**config.mk**
```make
export PLATFORM = asap7
export DESIGN_NAME = mc6809_eq_gen
export DESIGN_NICKNAME = d
export VERILOG_FILES = /design/src/rtl/mc6809_pkg.sv /design/src/rtl/mc6809_dma_arb.sv /design/src/rtl/mc6809_eq_gen.sv
export SDC_FILE = /design/constraint.sdc
export NUM_CORES = 1
export LEC_CHECK = 0
export BUFFER_PORTS_ARGS = -buffer_cell BUFx2_ASAP7_75t_R
export CAP_MARGIN = 20
export CELL_PAD_IN_SITES_DETAIL_PLACEMENT = 0
export CELL_PAD_IN_SITES_GLOBAL_PLACEMENT = 1
export CORE_MARGIN = 1.2
export CORE_UTILIZATION = 48
export CORNER = TC
export DETAILED_ROUTE_END_ITERATION = 16
export GPL_TIMING_DRIVEN = 0
export PLACE_DENSITY = 0.88
export SLEW_MARGIN = 0
export SYNTH_ARGS = -nofsm -noshare
export SYNTH_HDL_FRONTEND = slang
export SYNTH_SLANG_ARGS = --single-unit
```
**constraint.sdc**
```tcl
# times in ps, capacitances in fF
create_clock -name CLK -period 470 [get_ports CLK]
set_clock_uncertainty 20 [all_clocks]
set_input_delay 0 -clock CLK [delete_from_list [all_inputs] [get_ports CLK]]
set_output_delay 0 -clock CLK [all_outputs]
set_load 1 [all_outputs]
```
**src/rtl/mc6809_pkg.sv**
```systemverilog
// rtl/mc6809_pkg.sv - shared phase/DMA enums and default parameters for the MC6809 E/Q generator
package mc6809_pkg;

  typedef enum logic [1:0] {P0, P1, P2, P3} phase_e;
  typedef enum logic [1:0] {IDLE, GRANT, REFRESH} dma_state_e;

  localparam int DIV_DEF         = 1;
  localparam int STRETCH_MAX_DEF = 8;
  localparam int DMA_MAX_DEF     = 15;

endpackage

```
**src/rtl/mc6809_dma_arb.sv**
```systemverilog
// rtl/mc6809_dma_arb.sv - DMA/bus-request arbiter with grant counter and forced refresh cycle
module mc6809_dma_arb
  import mc6809_pkg::*;
#(
  parameter int DMA_MAX = DMA_MAX_DEF
) (
  input  logic clk_i,
  input  logic rst_i,
  input  logic efall_i,
  input  logic ndmabreq_i,
  output logic gnt_o,
  output logic refresh_o
);

  dma_state_e state_q, state_d;
  logic [7:0] cnt_q, cnt_d;

  always_ff @(posedge clk_i or posedge rst_i) begin
    if (rst_i) begin
      state_q <= IDLE;
      cnt_q   <= 8'd0;
    end else begin
      state_q <= state_d;
      cnt_q   <= cnt_d;
    end
  end

  always_comb begin
    state_d = state_q;
    cnt_d   = cnt_q;
    if (efall_i) begin
      case (state_q)
        IDLE, REFRESH: begin
          if (!ndmabreq_i) begin
            state_d = GRANT;
            cnt_d   = 8'd1;
          end else begin
            state_d = IDLE;
            cnt_d   = 8'd0;
          end
        end
        GRANT: begin
          // A released request ends the grant cleanly; no refresh is owed
          if (ndmabreq_i) begin
            state_d = IDLE;
            cnt_d   = 8'd0;
          end else if (cnt_q == 8'(DMA_MAX)) begin
            state_d = REFRESH;
            cnt_d   = 8'd0;
          end else begin
            cnt_d = cnt_q + 8'd1;
          end
        end
        default: begin
          state_d = IDLE;
          cnt_d   = 8'd0;
        end
      endcase
    end
  end

  assign gnt_o     = (state_q == GRANT);
  assign refresh_o = (state_q == REFRESH);

endmodule

```
**src/rtl/mc6809_eq_gen.sv**
```systemverilog
// rtl/mc6809_eq_gen.sv - MC6809 E/Q quadrature clock generator with MRDY stretch
// Optional DMA arbiter enabled by macro MC6809_DMABREQ_EN.
module mc6809_eq_gen
  import mc6809_pkg::*;
#(
  parameter int DIV         = DIV_DEF,
  parameter int STRETCH_MAX = STRETCH_MAX_DEF,
  parameter int DMA_MAX     = DMA_MAX_DEF
) (
  input  logic CLK,
  input  logic RESET,
  input  logic MRDY,
  input  logic nDMABREQ,
  output logic E,
  output logic Q,
  output logic E_RISE,
  output logic E_FALL,
  output logic STRETCH,
  output logic DMA_GNT,
  output logic DMA_REFRESH
);

  localparam int QW = (DIV > 1) ? $clog2(DIV) : 1;

  phase_e        phase_q, phase_d;
  logic [QW-1:0] qcnt_q, qcnt_d;
  logic [7:0]    scnt_q, scnt_d;
  logic          stretch_q, stretch_d;
  logic          e_q, e_d, q_q, q_d;
  logic          e_rise_q, e_rise_d, e_fall_q, e_fall_d;
  logic          quarter_end;

  assign quarter_end = (qcnt_q == QW'(DIV - 1));

  always_ff @(posedge CLK or posedge RESET) begin
    if (RESET) begin
      phase_q   <= P0;
      qcnt_q    <= '0;
      scnt_q    <= 8'd0;
      stretch_q <= 1'b0;
      e_q       <= 1'b0;
      q_q       <= 1'b0;
      e_rise_q  <= 1'b0;
      e_fall_q  <= 1'b0;
    end else begin
      phase_q   <= phase_d;
      qcnt_q    <= qcnt_d;
      scnt_q    <= scnt_d;
      stretch_q <= stretch_d;
      e_q       <= e_d;
      q_q       <= q_d;
      e_rise_q  <= e_rise_d;
      e_fall_q  <= e_fall_d;
    end
  end

  always_comb begin
    phase_d   = phase_q;
    qcnt_d    = qcnt_q + 1'b1;
    scnt_d    = scnt_q;
    stretch_d = stretch_q;
    e_rise_d  = 1'b0;
    e_fall_d  = 1'b0;
    if (quarter_end) begin
      qcnt_d = '0;
      case (phase_q)
        P0: phase_d = P1;
        P1: begin
          phase_d  = P2;
          e_rise_d = 1'b1;
        end
        P2: phase_d = P3;
        default: begin
          // MRDY is sampled only at the close of P3 or of a stretch quarter
          if (!MRDY && (scnt_q != 8'(STRETCH_MAX))) begin
            stretch_d = 1'b1;
            scnt_d    = scnt_q + 8'd1;
          end else begin
            phase_d   = P0;
            stretch_d = 1'b0;
            scnt_d    = 8'd0;
            e_fall_d  = 1'b1;
          end
        end
      endcase
    end
    e_d = (phase_d == P2) || (phase_d == P3);
    q_d = (phase_d == P1) || (phase_d == P2);
  end

  assign E       = e_q;
  assign Q       = q_q;
  assign E_RISE  = e_rise_q;
  assign E_FALL  = e_fall_q;
  assign STRETCH = stretch_q;

`ifdef MC6809_DMABREQ_EN
  // Fed with the next-state strobe so the grant moves in the same CLK that E_FALL reads 1
  mc6809_dma_arb #(
    .DMA_MAX(DMA_MAX)
  ) u_dma_arb (
    .clk_i     (CLK),
    .rst_i     (RESET),
    .efall_i   (e_fall_d),
    .ndmabreq_i(nDMABREQ),
    .gnt_o     (DMA_GNT),
    .refresh_o (DMA_REFRESH)
  );
`else
  localparam int unused_dma_max = DMA_MAX;
  logic unused_dmabreq;
  assign unused_dmabreq = nDMABREQ;
  assign DMA_GNT        = 1'b0;
  assign DMA_REFRESH    = 1'b0;
`endif

endmodule

```
**asap7_excerpts/config.mk**
```make
# From asap7/config.mk (excerpt)
# A value set with ?= is a default, which the design's own settings replace.
export DONT_USE_CELLS          = *x1p*_ASAP7* *xp*_ASAP7*
export DONT_USE_CELLS          += SDF* ICG*
export PLACE_DENSITY ?= 0.60
export MIN_ROUTING_LAYER       ?= M2
export MIN_CLK_ROUTING_LAYER   ?= M4
export MAX_ROUTING_LAYER       ?= M7
```
**asap7_excerpts/tech.lef**
```lef
# From asap7/lef/asap7_tech_1x_201209.lef (excerpt)
LAYER M1
  TYPE ROUTING ;
  DIRECTION VERTICAL ;
  PITCH 0.036 ;
  WIDTH 0.018 ;
END M1
LAYER M2
  TYPE ROUTING ;
  DIRECTION HORIZONTAL ;
  WIDTH 0.018 ;
  PITCH 0.045 0.036 ;
END M2
LAYER M3
  TYPE ROUTING ;
  DIRECTION VERTICAL ;
  PITCH 0.036 ;
  WIDTH 0.018 ;
END M3
LAYER M4
  TYPE ROUTING ;
  DIRECTION HORIZONTAL ;
  PITCH 0.048 ;
  WIDTH 0.024 ;
END M4
LAYER M5
  TYPE ROUTING ;
  DIRECTION VERTICAL ;
  PITCH 0.048 ;
  WIDTH 0.024 ;
END M5
LAYER M6
  TYPE ROUTING ;
  DIRECTION HORIZONTAL ;
  PITCH 0.064 ;
  WIDTH 0.032 ;
END M6
LAYER M7
  TYPE ROUTING ;
  DIRECTION VERTICAL ;
  PITCH 0.064 ;
  WIDTH 0.032 ;
  TYPE ROUTING ;
  DIRECTION VERTICAL ;
END M7
# From asap7/lef/asap7sc7p5t_28_R_1x_220121a.lef (excerpt)
SITE asap7sc7p5t
  CLASS CORE ;
  SIZE 0.054 BY 0.270 ;
END asap7sc7p5t
```
**asap7_excerpts/setRC.tcl**
```tcl
# From asap7/setRC.tcl (excerpt)
# kohm/um and fF/um, for estimates until the routed wires are extracted.
set_layer_rc -layer M2 -resistance 4.62311E-02 -capacitance 1.84542E-01
set_layer_rc -layer M3 -resistance 3.63251E-02 -capacitance 1.53955E-01
set_layer_rc -layer M4 -resistance 2.03083E-02 -capacitance 1.89434E-01
set_layer_rc -layer M5 -resistance 1.93005E-02 -capacitance 1.71593E-01
set_layer_rc -layer M6 -resistance 1.18619E-02 -capacitance 1.76146E-01
set_layer_rc -layer M7 -resistance 1.25311E-02 -capacitance 1.47030E-01
set_wire_rc -signal -resistance 3.23151E-02 -capacitance 1.73323E-01
set_wire_rc -clock -resistance 5.13971E-02 -capacitance 1.44549E-01
```
**asap7_excerpts/cells.lib**
```liberty
/* Excerpt of the cell library that the flow read, with its values unchanged. Cells: for some kinds
   of gate, the type with the most instances after synthesis of run 1. It also covers part of the
   worst setup path after synthesis of run 1. Some of that path's arcs have their delay table, in
   full. Further tables are examples, with their first few index points only. All files have the
   units and conditions of the first. Everything else is left out. */
/* asap7/lib/NLDM/asap7sc7p5t_AO_RVT_TT_nldm_211120.lib.gz */
library (asap7sc7p5t_AO_RVT_TT_nldm_211120) {
  delay_model : table_lookup;
  capacitive_load_unit (1,ff);
  leakage_power_unit : "1pW";
  time_unit : "1ps";
  voltage_unit : "1V";
  nom_temperature : 25;
  nom_voltage : 0.7;
  operating_conditions (PVT_0P7V_25C) {
    process : 1;
    temperature : 25;
    voltage : 0.7;
  }
  cell (AOI21x1_ASAP7_75t_R) {
    area : 0.11664;
    leakage_power () {
      value : 126.959;
    }
    pin (Y) {
      direction : output;
      function : "(!A1 * !B) + (!A2 * !B)";
    }
    pin (A1) {
      direction : input;
      capacitance : 1.11252;
    }
    pin (A2) {
      direction : input;
      capacitance : 0.963289;
    }
    pin (B) {
      direction : input;
      capacitance : 1.13437;
    }
  }
}
/* asap7/lib/NLDM/asap7sc7p5t_INVBUF_RVT_TT_nldm_220122.lib.gz */
library (asap7sc7p5t_INVBUF_RVT_TT_nldm_211120) {
  cell (INVx1_ASAP7_75t_R) {
    area : 0.04374;
    leakage_power () {
      value : 51.1588;
    }
    pin (Y) {
      direction : output;
      function : "!A";
    }
    pin (A) {
      direction : input;
      capacitance : 0.619928;
    }
  }
}
/* asap7/lib/NLDM/asap7sc7p5t_OA_RVT_TT_nldm_211120.lib.gz */
library (asap7sc7p5t_OA_RVT_TT_nldm_211120) {
  cell (OA211x2_ASAP7_75t_R) {
    area : 0.11664;
    leakage_power () {
      value : 158.446;
    }
    pin (Y) {
      direction : output;
      function : "(A1 * B * C) + (A2 * B * C)";
    }
    pin (A1) {
      direction : input;
      capacitance : 0.488092;
    }
    pin (A2) {
      direction : input;
      capacitance : 0.516908;
    }
    pin (B) {
      direction : input;
      capacitance : 0.393812;
    }
    pin (C) {
      direction : input;
      capacitance : 0.404454;
    }
  }
}
/* asap7/lib/NLDM/asap7sc7p5t_SEQ_RVT_TT_nldm_220123.lib */
library (asap7sc7p5t_SEQ_RVT_TT_nldm_220123) {
  power_lut_template (passive_power_template_7x1) {
    variable_1 : input_transition_time;
  }
  cell (DFFASRHQNx1_ASAP7_75t_R) {
    area : 0.37908;
    leakage_power () {
      value : 288.555;
    }
    pin (QN) {
      direction : output;
      function : "IQN";
    }
    pin (CLK) {
      direction : input;
      capacitance : 0.462899;
      internal_power () {
        when : "(!D * !RESETN * !SETN * !QN)";
        rise_power (passive_power_template_7x1) {
          index_1 ("5, 10");
          values ( \
            "0.267014, 0.264108" \
          );
        }
      }
    }
    pin (D) {
      direction : input;
      capacitance : 0.561679;
    }
    pin (RESETN) {
      direction : input;
      capacitance : 0.73979;
    }
    pin (SETN) {
      direction : input;
      capacitance : 1.07945;
    }
    ff (IQN,IQNN) {
      clear : "!SETN";
      clocked_on : "CLK";
      next_state : "!D";
      preset : "!RESETN";
    }
  }
}
/* asap7/lib/NLDM/asap7sc7p5t_SIMPLE_RVT_TT_nldm_211120.lib.gz */
library (asap7sc7p5t_SIMPLE_RVT_TT_nldm_211120) {
  lu_table_template (delay_template_7x7_x1) {
    variable_1 : input_net_transition;
    variable_2 : total_output_net_capacitance;
  }
  cell (NOR2x1_ASAP7_75t_R) {
    area : 0.08748;
    leakage_power () {
      value : 82.0628;
    }
    pin (Y) {
      direction : output;
      function : "(!A * !B)";
    }
    pin (A) {
      direction : input;
      capacitance : 1.00136;
    }
    pin (B) {
      direction : input;
      capacitance : 1.01718;
    }
  }
  cell (NOR2x2_ASAP7_75t_R) {
    area : 0.1458;
    pin (Y) {
      direction : output;
      function : "(!A * !B)";
      timing () {
        related_pin : "B";
        timing_sense : negative_unate;
        timing_type : combinational;
        cell_rise (delay_template_7x7_x1) {
          index_1 ("5, 10, 20, 40, 80, 160, 320");
          index_2 ("1.44, 2.88, 5.76, 11.52, 23.04, 46.08, 92.16");
          values ( \
            "8.34589, 11.2507, 17.0118, 28.2723, 50.7796, 95.738, 185.601", \
            "9.89096, 12.8734, 18.6496, 29.9308, 52.5435, 97.4514, 187.264", \
            "12.4282, 16.01, 21.7877, 33.1574, 55.6265, 100.49, 190.381", \
            "15.8227, 20.4957, 27.949, 39.6375, 62.1807, 107.256, 196.874", \
            "20.1114, 26.5314, 36.6688, 52.0416, 75.9927, 120.925, 210.315", \
            "25.5267, 34.1195, 47.5992, 68.4126, 100.217, 147.987, 238.288", \
            "32.1251, 43.3743, 61.5303, 89.5269, 132.023, 196.224, 293.337" \
          );
        }
      }
    }
    pin (A) {
      direction : input;
      capacitance : 1.93079;
    }
    pin (B) {
      direction : input;
      capacitance : 2.05083;
    }
  }
  cell (OR4x1_ASAP7_75t_R) {
    area : 0.10206;
    pin (Y) {
      direction : output;
      function : "(A) + (B) + (C) + (D)";
      timing () {
        related_pin : "D";
        timing_sense : positive_unate;
        timing_type : combinational;
        cell_fall (delay_template_7x7_x1) {
          index_1 ("5, 10, 20, 40, 80, 160, 320");
          index_2 ("0.72, 1.44, 2.88, 5.76, 11.52, 23.04, 46.08");
          values ( \
            "36.674, 40.7448, 47.3437, 58.3922, 78.1093, 115.792, 190.54", \
            "37.6846, 41.7428, 48.3407, 59.393, 79.099, 116.809, 191.546", \
            "39.549, 43.6281, 50.2253, 61.2706, 80.98, 118.685, 193.412", \
            "42.9612, 47.0284, 53.5922, 64.6341, 84.3385, 122.039, 196.768", \
            "47.8582, 52.0525, 58.8766, 70.0989, 89.9795, 127.712, 202.461", \
            "54.7942, 59.236, 66.3184, 77.8726, 98.0583, 136.125, 210.858", \
            "65.7483, 70.5089, 78.165, 90.1969, 110.737, 148.931, 224.166" \
          );
        }
      }
    }
    pin (A) {
      direction : input;
      capacitance : 0.596175;
    }
    pin (B) {
      direction : input;
      capacitance : 0.551855;
    }
    pin (C) {
      direction : input;
      capacitance : 0.547777;
    }
    pin (D) {
      direction : input;
      capacitance : 0.567232;
    }
  }
}
```
Use of the excerpt's cells after synthesis of run 1
{"lib_cell": "DFFASRHQNx1", "count": 14, "total_area_um2": 5.307}
{"lib_cell": "INVx1", "count": 10, "total_area_um2": 0.437}
{"lib_cell": "NOR2x1", "count": 5, "total_area_um2": 0.437}
{"lib_cell": "AOI21x1", "count": 3, "total_area_um2": 0.350}
{"lib_cell": "OA211x2", "count": 3, "total_area_um2": 0.350}
{"lib_cell": "OR4x1", "count": 3, "total_area_um2": 0.306}
{"lib_cell": "NOR2x2", "count": 1, "total_area_um2": 0.146}
{"lib_cell": "other types (15)", "count": 22, "total_area_um2": 2.304}
{"lib_cell": "all cells", "count": 61, "total_area_um2": 9.637}

Cell delays on the worst setup path before layout of run 1
Ideal clock, no wire load.
{"block": "synth_path_start", "kind": "flip-flop to flip-flop", "launch_clk_at_ps": 0.0}
{"lib_cell": "DFFASRHQNx1", "pins": "CLK -> QN", "edge_in_out": "rise -> fall", "in_slew_ps": 0.0, "fanout": 5, "load_fF": 4.13, "arc_delay_ps": 71.3, "t_out_ps": 71.3}
{"lib_cell": "OR4x2", "pins": "D -> Y", "edge_in_out": "fall -> fall", "in_slew_ps": 46.1, "fanout": 6, "load_fF": 4.56, "arc_delay_ps": 61.6, "t_out_ps": 132.9}
{"lib_cell": "OR4x1", "pins": "D -> Y", "edge_in_out": "fall -> fall", "in_slew_ps": 28.6, "fanout": 2, "load_fF": 1.90, "arc_delay_ps": 47.2, "t_out_ps": 180.1}
{"lib_cell": "XNOR2x1", "pins": "B -> Y", "edge_in_out": "fall -> fall", "in_slew_ps": 22.7, "fanout": 1, "load_fF": 2.04, "arc_delay_ps": 27.8, "t_out_ps": 207.9}
{"lib_cell": "NOR2x2", "pins": "B -> Y", "edge_in_out": "fall -> rise", "in_slew_ps": 21.3, "fanout": 1, "load_fF": 0.56, "arc_delay_ps": 10.4, "t_out_ps": 218.3}
{"block": "synth_path_end", "arrival_time_ps": 218.3, "required_ps": 429.5, "slack_ps": 211.2}

==> metrics.md, run 1 <==
| Metric | Value |
|---|---|
| Clk sinks | `14` |
| Slew headroom | `0.804` |
| Leak | `8.21 nW` |
| Post-synthesis simple-gate area fraction | `0.163` |
| RSZ-0062 raised after global routing | `no` |
| Min cycle time layout | `281 ps` |
| Final hold violation count | `0` |
| CTS tree | `built` |
| Setup bufs post-CTS | `0` |
| Total of max-cap violations | `0` |
| Post-synthesis compound-gate area fraction | `0.148` |
| Reg2reg setup slack | `189 ps` |
| Final antenna-violating net count | `0` |
| Cell Pwr Density | `9410 nW/um2` |
| Crit. End Element | `register` |
| WP data arrival | `288 ps` |
| Max Buffers Root-to-Sink | `2` |
| Period utilisation layout | `0.598` |
| Synthesis-to-finish area growth | `31.5%` |
| WL/cell | `1.17 um` |
| Clock network power share | `0.209` |
| Max Clk Rate | `3560 MHz` |
| Sequential share of power | `0.454` |
| Largest net degree at the start of global routing | `15` |
| TritonCTS buffer count | `3` |
| Main combinational cell family by area after synthesis | `simple AND/OR/NAND/NOR gates` |
| Final Setup Violations | `0` |
| Maximum VDD drop | `3530 uV` |
| Routed wire length | `147 um` |
| Gate Count Post-Synth | `61` |
| Critical path data required time | `477 ps` |
| Synth cell types | `22` |
| Antenna cells | `0` |
| Global route overflow | `0` |
| Layout cell share with drive strength beyond 1 | `0.330` |
| H-tree Lvls | `1` |
| R2R depth | `5` |
| Mapped Area | `9.64 um2` |
| Internal | `0.0754 mW` |
| Hold Path Class | `in -> async` |
| IO buf count | `7` |
| Critical path class | `reg -> reg` |
| Net Sw Frac | `0.367` |
| Chip height | `6.88 um` |
| Die width | `6.88 um` |
| XOR/XNOR share of the synthesized area | `0.0530` |
| Hpwl dp | `105 um` |
| Iter 0 DRT Violations | `23` |
| CTS resizes | `0` |
| DR vias/cell | `5.03` |
| Vias | `634` |
| Detailed-route DRC error count | `0` |
| Critical Path Fanout Max | `6` |
| Net Sw Power | `0.0438 mW` |
| Worst Setup Start Kind | `register` |
| NumNets Final | `99` |
| Total Routing Usage GR | `0.0424` |
| Final Slew Violations | `0` |
| Area share of fa/ha/maj cells after synthesis | `0` |
| Die ar. | `47.3 um2` |
| Syn avg cell area | `0.158 um2` |
| Seq/Total Area, Yosys | `0.551` |
| Site row count | `16` |
| Worst Tran Pin Value | `62.6 ps` |
| Yosys warns | `1` |
| Worst-path clk slew | `25 ps` |
| Status | `completed` |
| Vias in the first global route | `577` |
| Core area | `19.1 um2` |
| Initial Util | `0.504` |
| Root Buffer | `BUFx2` |
| Synth Register Bits | `14` |
| First-pass GRT wire length | `261 um` |
| Worst slack, placed | `202 ps` |
| I/O pin total | `11` |
| Final worst setup slack | `189 ps` |
| DR pass1 iterations | `2` |
| Comb power frac | `0.337` |
| Setup tns final | `0 ps` |
| Worst hold slack | `11.0 ps` |
| Gp weighted congestion | `0.460` |
| Worst skew pair latency | `42 ps` |
| Fillers | `109` |
routing by layer:
| metal | wire length (um) | up-vias | global-route usage |
|---|---|---|---|
| M5 | 6 | 0 | 0.0255 |
| M3 | 74 | 35 | 0.0841 |
| M1 | - | 246 | - |
| M6 | 0 | 0 | 0 |
| M2 | 56 | 345 | 0.0894 |
| M4 | 9 | 8 | 0.00857 |
| M7 | 0 | - | 0 |
cell usage in the layout, fill, tap and decap left out, drive strengths merged, types with 3 or more instances in the layout:
cell type	count
BUF	22
DFFASRHQN	14
TIEHI	14
INV	10
NOR2	6
OR4	4
OAI21	3
OA211	3
AOI21	3
XNOR2	3
worst max-delay path, stage by stage (launching register included):
cell and delay (ps):
DFFASRHQNx1 82, OR4x2 64, OR3x1 40, XNOR2x1 25
AOI21x1 13, BUFx2 20
stage by stage:
step	total power, mW	utilization	std cells	instance area [um2]
6_report	0.119	0.662	126	12.7
4_1_cts	0.120	0.662	126	12.7
3_3_place_gp	0.0937	0.611	114	11.7
3_5_place_dp	0.0943	0.611	114	11.7
2_1_floorplan	0.0839	-	75	10.2
5_1_grt	0.124	0.662	126	12.7
logic make-up (layout without fill, tap and decap cells):
logic type / after synthesis / in the layout
AOI/OAI and AO/OA: 13 / 13
xor gates and xnor gates: 3 / 3
buffers and inverters: 13 / 32
DFF: 14 / 14
other: 2 / 16
and+or+nand+nor: 16 / 16
power by group through the flow:
stage,Clock [mW],Combinational [mW],Sequential [mW]
4_1_cts,0.0252,0.0403,0.0541
5_1_grt,0.0260,0.0429,0.0555
2_1_floorplan,0,0.0305,0.0534
6_report,0.0249,0.0401,0.0541
3_5_place_dp,0,0.0392,0.0551
3_3_place_gp,0,0.0387,0.0549
cell usage after synthesis:
| master | count | area share |
|---|---|---|
| OR3x1 | 2 | 0.018 |
| NAND2x1 | 1 | 0.0091 |
| DFFASRHQNx1 | 14 | 0.55 |
| AND5x1 | 1 | 0.012 |
| BUFx6f | 1 | 0.015 |
| XNOR2x1 | 2 | 0.036 |
| OR4x2 | 1 | 0.012 |
| NOR2x2 | 1 | 0.015 |
| OR4x1 | 3 | 0.032 |
| TIEHIx1 | 1 | 0.0045 |
| OA21x2 | 2 | 0.021 |
| XNOR2x2 | 1 | 0.017 |
| AOI21x1 | 3 | 0.036 |
| AND2x2 | 1 | 0.0091 |
| OA211x2 | 3 | 0.036 |
| INVx1 | 10 | 0.045 |
| AO21x1 | 2 | 0.018 |
| NOR2x1 | 5 | 0.045 |
| BUFx2 | 2 | 0.015 |
| AND4x1 | 1 | 0.011 |
| TIELOx1 | 1 | 0.0045 |
| OAI21x1 | 3 | 0.036 |
sequential cells by signal, summed over array words and instances (netlist names):
| name | count |
|---|---|
| E | 1 |
| E_FALL | 1 |
| E_RISE | 1 |
| Q | 1 |
| STRETCH | 1 |
| phase_q | 1 |
| scnt_q | 8 |
path summary, 6_finish.rpt:
kind,end,startpoint
worst min-delay path,E_FALL$_DFF_PP0_,RESET
worst max-delay path,scnt_q[7]$_DFFE_PP0P_,phase_q[0]$_DFF_PP0_
worst max register to register,scnt_q[7]$_DFFE_PP0P_,phase_q[0]$_DFF_PP0_
min in group CLK,STRETCH$_DFFE_PP0P_,MRDY
worst min register to register,STRETCH$_DFFE_PP0P_,STRETCH$_DFFE_PP0P_
max in group asynchronous,scnt_q[1]$_DFFE_PP0P_,RESET
repair_timing:
| action | CTS | global route |
|---|---|---|
| setup endpoints to repair | 0 | 0 |
| hold buffers | 8 | 0 |
| hold endpoints to repair | 26 | 0 |
cell type report:
type,instances,area (um2),share of cell area
plain buffers,3,0.292,0.0230
clock buffers,4,0.394,0.0311
inverters,10,0.437,0.0345
multi-input cells,32,3.51,0.277
flip-flops and latches,14,5.31,0.419
well taps,32,0.933,0.0736
tie cells,16,0.700,0.0552
repair buffers,15,1.09,0.0863
(Power assumes the default switching activity.)
==> inputs of run 2 (changes only) <==
Settings changed: CORE_UTILIZATION 48 to 44, PLACE_DENSITY 0.88 to 0.82.
Clock period 470 ps to 280 ps, I/O delays scaled along.
==> run 2 against run 1 <==
Against the previous run:
- critical path depth shrank 1
- first-iteration DRC count shrank 30%
- non-clock buffer count is the same
- die area grew 5.9%
- combinational power grew 69%
- critical path type unchanged
- critical endpoint is now scnt_q[5]$_DFFE_PP0P_
==> metrics.md, run 2 (synthesized netlist as in run 1, its figures left out) <==
| Metric | Value |
|---|---|
| Status | `completed` |
| Min cycle time layout | `273 ps` |
| Critical Path Max Stage Delay | `82 ps` |
| Final Setup Violations | `0` |
| Site row count | `16` |
| Largest net degree at the start of global routing | `15` |
| Gp weighted congestion | `0.454` |
| DR pass1 iterations | `2` |
| Synthesis-to-finish area growth | `31.5%` |
| Routed wire length | `149 um` |
| Global route overflow | `0` |
| Worst Tran Pin Value | `60.1 ps` |
| Max Buffers Root-to-Sink | `2` |
| Worst Setup Start Kind | `register` |
| Maximum VDD drop | `6270 uV` |
| CTS resizes | `0` |
| R2R depth | `4` |
| Max Clk Rate | `3670 MHz` |
| Layout cell share with drive strength beyond 1 | `0.330` |
| Clk sinks | `14` |
| Max FFs per register | `8` |
| Iter 0 DRT Violations | `16` |
| Reg2reg end | `scnt_q[5]$_DFFE_PP0P_` |
| Die ar. | `50.1 um2` |
| Leak | `8.14 nW` |
| Inst Count DP | `114` |
| DR vias/cell | `5.06` |
| Setup bufs post-CTS | `0` |
| CTS Hold Bufs | `8` |
| CTS tree | `built` |
| Critical Path Fanout Max | `6` |
| Hold Path Class | `in -> async` |
| Detailed-route DRC error count | `0` |
| Chip height | `7.08 um` |
| RSZ-0062 raised after global routing | `no` |
| Setup crit end | `scnt_q[5]$_DFFE_PP0P_` |
| Worst skew pair latency | `42 ps` |
| TritonCTS buffer count | `3` |
| H-tree Lvls | `1` |
| Fin cells | `126` |
| Hpwl dp | `110 um` |
| Vias | `638` |
| Final Cell Area | `12.7 um2` |
| Root Buffer | `BUFx2` |
| RR Startpoint | `phase_q[0]$_DFF_PP0_` |
| Area after DPL | `11.7 um2` |
| Critical Path, Cell by Cell | `OR4x2, OR4x1, XNOR2x1, NOR2x2` |
| Crit. End Element | `register` |
| Total Power | `0.200 mW` |
| Cell Pwr Density | `15800 nW/um2` |
| Core area | `19.8 um2` |
| I/O pin total | `11` |
| Critical path data required time | `286 ps` |
| Critical path class | `reg -> reg` |
| Final Slew Violations | `0` |
| WP data arrival | `278 ps` |
| Slowest stage cell, crit path | `DFFASRHQNx1` |
| Slew headroom | `0.812` |
| Vias in the first global route | `598` |
| Worst Setup SP | `phase_q[0]$_DFF_PP0_` |
| Total Routing Usage GR | `0.0407` |
| Largest register by flop count | `scnt_q` |
| Leading cell type in the layout, fill and taps excluded | `BUFx2` |
| WL/cell | `1.18 um` |
| NumNets Final | `99` |
| Period utilisation layout | `0.974` |
| Total of max-cap violations | `0` |
| Worst-path clk slew | `26 ps` |
| Die width | `7.08 um` |
| Initial Util | `0.486` |
| Setup tns final | `0 ps` |
| Antenna cells | `0` |
| Reg2reg setup slack | `7 ps` |
| First-pass GRT wire length | `254 um` |
| Final antenna-violating net count | `0` |
| IO buf count | `7` |
| Most frequent cells in the layout | `20 x BUFx2, 14 x DFFASRHQNx1, 14 x TIEHIx1` |
| Final hold violation count | `0` |
[run 2: cell counts in the layout (fill, tap and decap cells not counted)]
No cell type changed its count.
[run 2: report_power, final]
| group | internal [mW] | switching (mW) | total, mW |
|---|---|---|---|
| Combinational | 0.0330 | 0.0349 | 0.0679 |
| Clock | 0.0229 | 0.0193 | 0.0422 |
| Sequential | 0.0708 | 0.0195 | 0.0903 |
[run 2: worst max-delay path, delay by kind of cell (launching register included)]
| kind | cells | cell delay [ps] |
|---|---|---|
| DFF | 1 | 82 |
| xor gates and xnor gates | 1 | 29 |
| and+or+nand+nor | 3 | 124 |
[run 2: area by class of cell]
cell class,instances,area (um2)
Tap cell,32,0.933
Timing Repair Buffer,15,1.09
Sequential cell,14,5.31
Fill cell,117,7.16
Tie cell,16,0.700
Multi-Input combinational cell,32,3.51
Clock buffer,4,0.394
Inverter,10,0.437
Buffer,3,0.292
[run 2: routing by layer]
layer / routed length [um] / up-vias / global-route usage
M1: - / 246 / -
M2: 58 / 356 / 0.0879
M3: 76 / 28 / 0.0780
M4: 9 / 8 / 0.0117
M5: 4 / 0 / 0.0222
M6: 0 / 0 / 0
M7: 0 / - / 0
[run 2: stage by stage]
step,worst slack (ps),hold slack (ps),utilization
floorplan,21.2,-23.7,-
global route,1.12,15.3,0.639
detailed placement,11.7,1.38,0.590
finish,7.33,11.8,0.639
global placement,12.8,1.04,0.590
CTS,7.40,13.0,0.639
[run 2: how the worst min path moves through the flow]
stage	end	depth (start not counted)	slack [ps]
floorplan	scnt_q[7]$_DFFE_PP0P_	1	-24
global placement	scnt_q[7]$_DFFE_PP0P_	2	1
detailed placement	scnt_q[7]$_DFFE_PP0P_	2	1
CTS	scnt_q[7]$_DFFE_PP0P_	6	13
global route	E_RISE$_DFF_PP0_	6	15
finish	E_RISE$_DFF_PP0_	6	12
==> inputs of run 3 (changes only) <==
Settings changed: CORE_UTILIZATION 44 to 42, CTS_CLUSTER_SIZE from default to 16, PLACE_DENSITY 0.82 to 0.79.
==> run 3 against run 2 <==
Against the previous run:
- critical path depth did not move
- global-route usage decreased by 0.13 points
- utilization shrank 2.0 points
- sequential power is 3.8% lower
- die area rose by 3.1%
- highest routed layer unchanged
==> metrics.md, run 3 (synthesized netlist as in run 1, its figures left out) <==
| Metric | Value |
|---|---|
| H-tree Lvls | `1` |
| Net Sw Frac | `0.355` |
| WL/cell | `1.19 um` |
| WP data arrival | `269 ps` |
| Gp weighted congestion | `0.451` |
| Final Slew Violations | `0` |
| Final Setup Violations | `0` |
| Hold Path Class | `in -> async` |
| R2R depth | `4` |
| First-pass GRT wire length | `254 um` |
| Sequential share of power | `0.394` |
| Clk sinks | `14` |
| Worst Setup Start Kind | `register` |
| Global route overflow | `0` |
| Initial Util | `0.447` |
| Vias | `685` |
| Maximum VDD drop | `5760 uV` |
| Max FFs per register | `8` |
| Total of max-cap violations | `0` |
| Chip height | `7.19 um` |
| DR pass1 iterations | `2` |
| Largest register by flop count | `scnt_q` |
| Net Sw Power | `0.0783 mW` |
| CTS tree | `built` |
| Critical Path Fanout Max | `6` |
| Leak | `8.93 nW` |
| Status | `completed` |
| IO buf count | `7` |
| Worst skew pair latency | `42 ps` |
| Antenna cells | `0` |
| Die width | `7.19 um` |
| Worst Tran Pin Value | `61.2 ps` |
| Cell Pwr Density | `16500 nW/um2` |
| Inst Count DP | `116` |
| Routed wire length | `160 um` |
| Setup tns final | `0 ps` |
| Comb power frac | `0.415` |
| Internal | `0.142 mW` |
| Detailed-route DRC error count | `0` |
| DR vias/cell | `5.07` |
| Total Routing Usage GR | `0.0394` |
| Fillers | `117` |
| Min cycle time layout | `264 ps` |
| Max Clk Rate | `3790 MHz` |
| Multi-input logic area | `3.51 um2` |
| TritonCTS buffer count | `3` |
| Final worst setup slack | `16.3 ps` |
| Final antenna-violating net count | `0` |
| Max Buffers Root-to-Sink | `2` |
| Reg2reg setup slack | `16 ps` |
| Clock network power share | `0.192` |
| I/O pin total | `11` |
| Site row count | `17` |
| Reg2reg end | `scnt_q[5]$_DFFE_PP0P_` |
| Final hold violation count | `0` |
| Period utilisation layout | `0.942` |
| Root Buffer | `BUFx2` |
| Largest net degree at the start of global routing | `15` |
| RR Startpoint | `phase_q[0]$_DFF_PP0_` |
| Hpwl dp | `108 um` |
| Fin cells | `135` |
| Synthesis-to-finish area growth | `38.4%` |
| Worst-path clk slew | `26 ps` |
| NumNets Final | `106` |
| FF/Latch Area | `5.31 um2` |
| Leading cell type in the layout, fill and taps excluded | `BUFx2` |
| Vias in the first global route | `596` |
| Crit. End Element | `register` |
| RSZ-0062 raised after global routing | `no` |
| Critical path data required time | `286 ps` |
| Area after DPL | `11.8 um2` |
| Die ar. | `51.7 um2` |
| Final Cell Area | `13.3 um2` |
| Iter 0 DRT Violations | `15` |
| Critical path class | `reg -> reg` |
| Layout cell share with drive strength beyond 1 | `0.376` |
| Most frequent cells in the layout | `20 x BUFx2, 14 x DFFASRHQNx1, 14 x TIEHIx1` |
| Core area | `21.6 um2` |
| Total Power | `0.221 mW` |
| Slew headroom | `0.809` |
| Worst slack, placed | `11.5 ps` |
run 3: cell types whose count changed in the layout (fill, tap and decap cells not counted), sizes merged:
cell  delta
BUF      +7
run 3: through the flow:
stage / hold WS [ps] / utilization
final: 10.2 / 0.619
after global routing: 12.5 / 0.619
after CTS: 10.8 / 0.590
after detailed placement: 2.19 / 0.545
after global placement: 0.968 / 0.545
after floorplan: -23.7 / -
run 3: worst max-delay path, stage by stage (launching register included):
cell         delay [ps]
DFFASRHQNx1          74
OR4x2                63
OR4x1                49
XNOR2x1              29
NOR2x2               11
run 3: power by group through the flow:
| stage | Combinational, mW | Clock [mW] | Sequential, mW |
|---|---|---|---|
| 5_1_grt | 0.0973 | 0.0442 | 0.0888 |
| 6_report | 0.0916 | 0.0423 | 0.0869 |
| 3_3_place_gp | 0.0652 | 0 | 0.0923 |
| 3_5_place_dp | 0.0659 | 0 | 0.0926 |
| 4_1_cts | 0.0680 | 0.0424 | 0.0909 |
| 2_1_floorplan | 0.0512 | 0 | 0.0896 |
run 3: final cells by class:
cell class	instances	area share
flip-flops and latches	14	0.398
multi-input cells	32	0.263
repair buffers	22	0.128
well taps	34	0.0743
tie cells	16	0.0525
inverters	10	0.0328
clock buffers	4	0.0295
plain buffers	3	0.0219
run 3: how the worst max path moves through the flow:
stage / from / end / slack [ps] / depth (start not counted)
after floorplan: phase_q[0]$_DFF_PP0_ / scnt_q[5]$_DFFE_PP0P_ / 21 / 4
after global placement: phase_q[0]$_DFF_PP0_ / scnt_q[5]$_DFFE_PP0P_ / 13 / 4
after detailed placement: phase_q[0]$_DFF_PP0_ / scnt_q[5]$_DFFE_PP0P_ / 11 / 4
after CTS: phase_q[0]$_DFF_PP0_ / scnt_q[5]$_DFFE_PP0P_ / 7 / 4
after global routing: phase_q[0]$_DFF_PP0_ / scnt_q[5]$_DFFE_PP0P_ / 9 / 4
final: phase_q[0]$_DFF_PP0_ / scnt_q[5]$_DFFE_PP0P_ / 16 / 4
run 3: routing by layer:
layer  global-route usage  wire length (um)  vias to the layer above
M2                 0.0826                60                      380
M3                 0.0764                81                       38
M5                 0.0177                 4                        0
M1                      -                 -                      259
M4                 0.0164                14                        8
M7                      0                 0                        -
M6                      0                 0                        0
run 3: timing repair:
action / 4_1_cts / 5_1_grt
setup buffers: 0 / 7
gates resized for setup: 0 / 0
hold endpoints to repair: 26 / 0
hold buffers: 8 / 0
setup endpoints to repair: 0 / 1
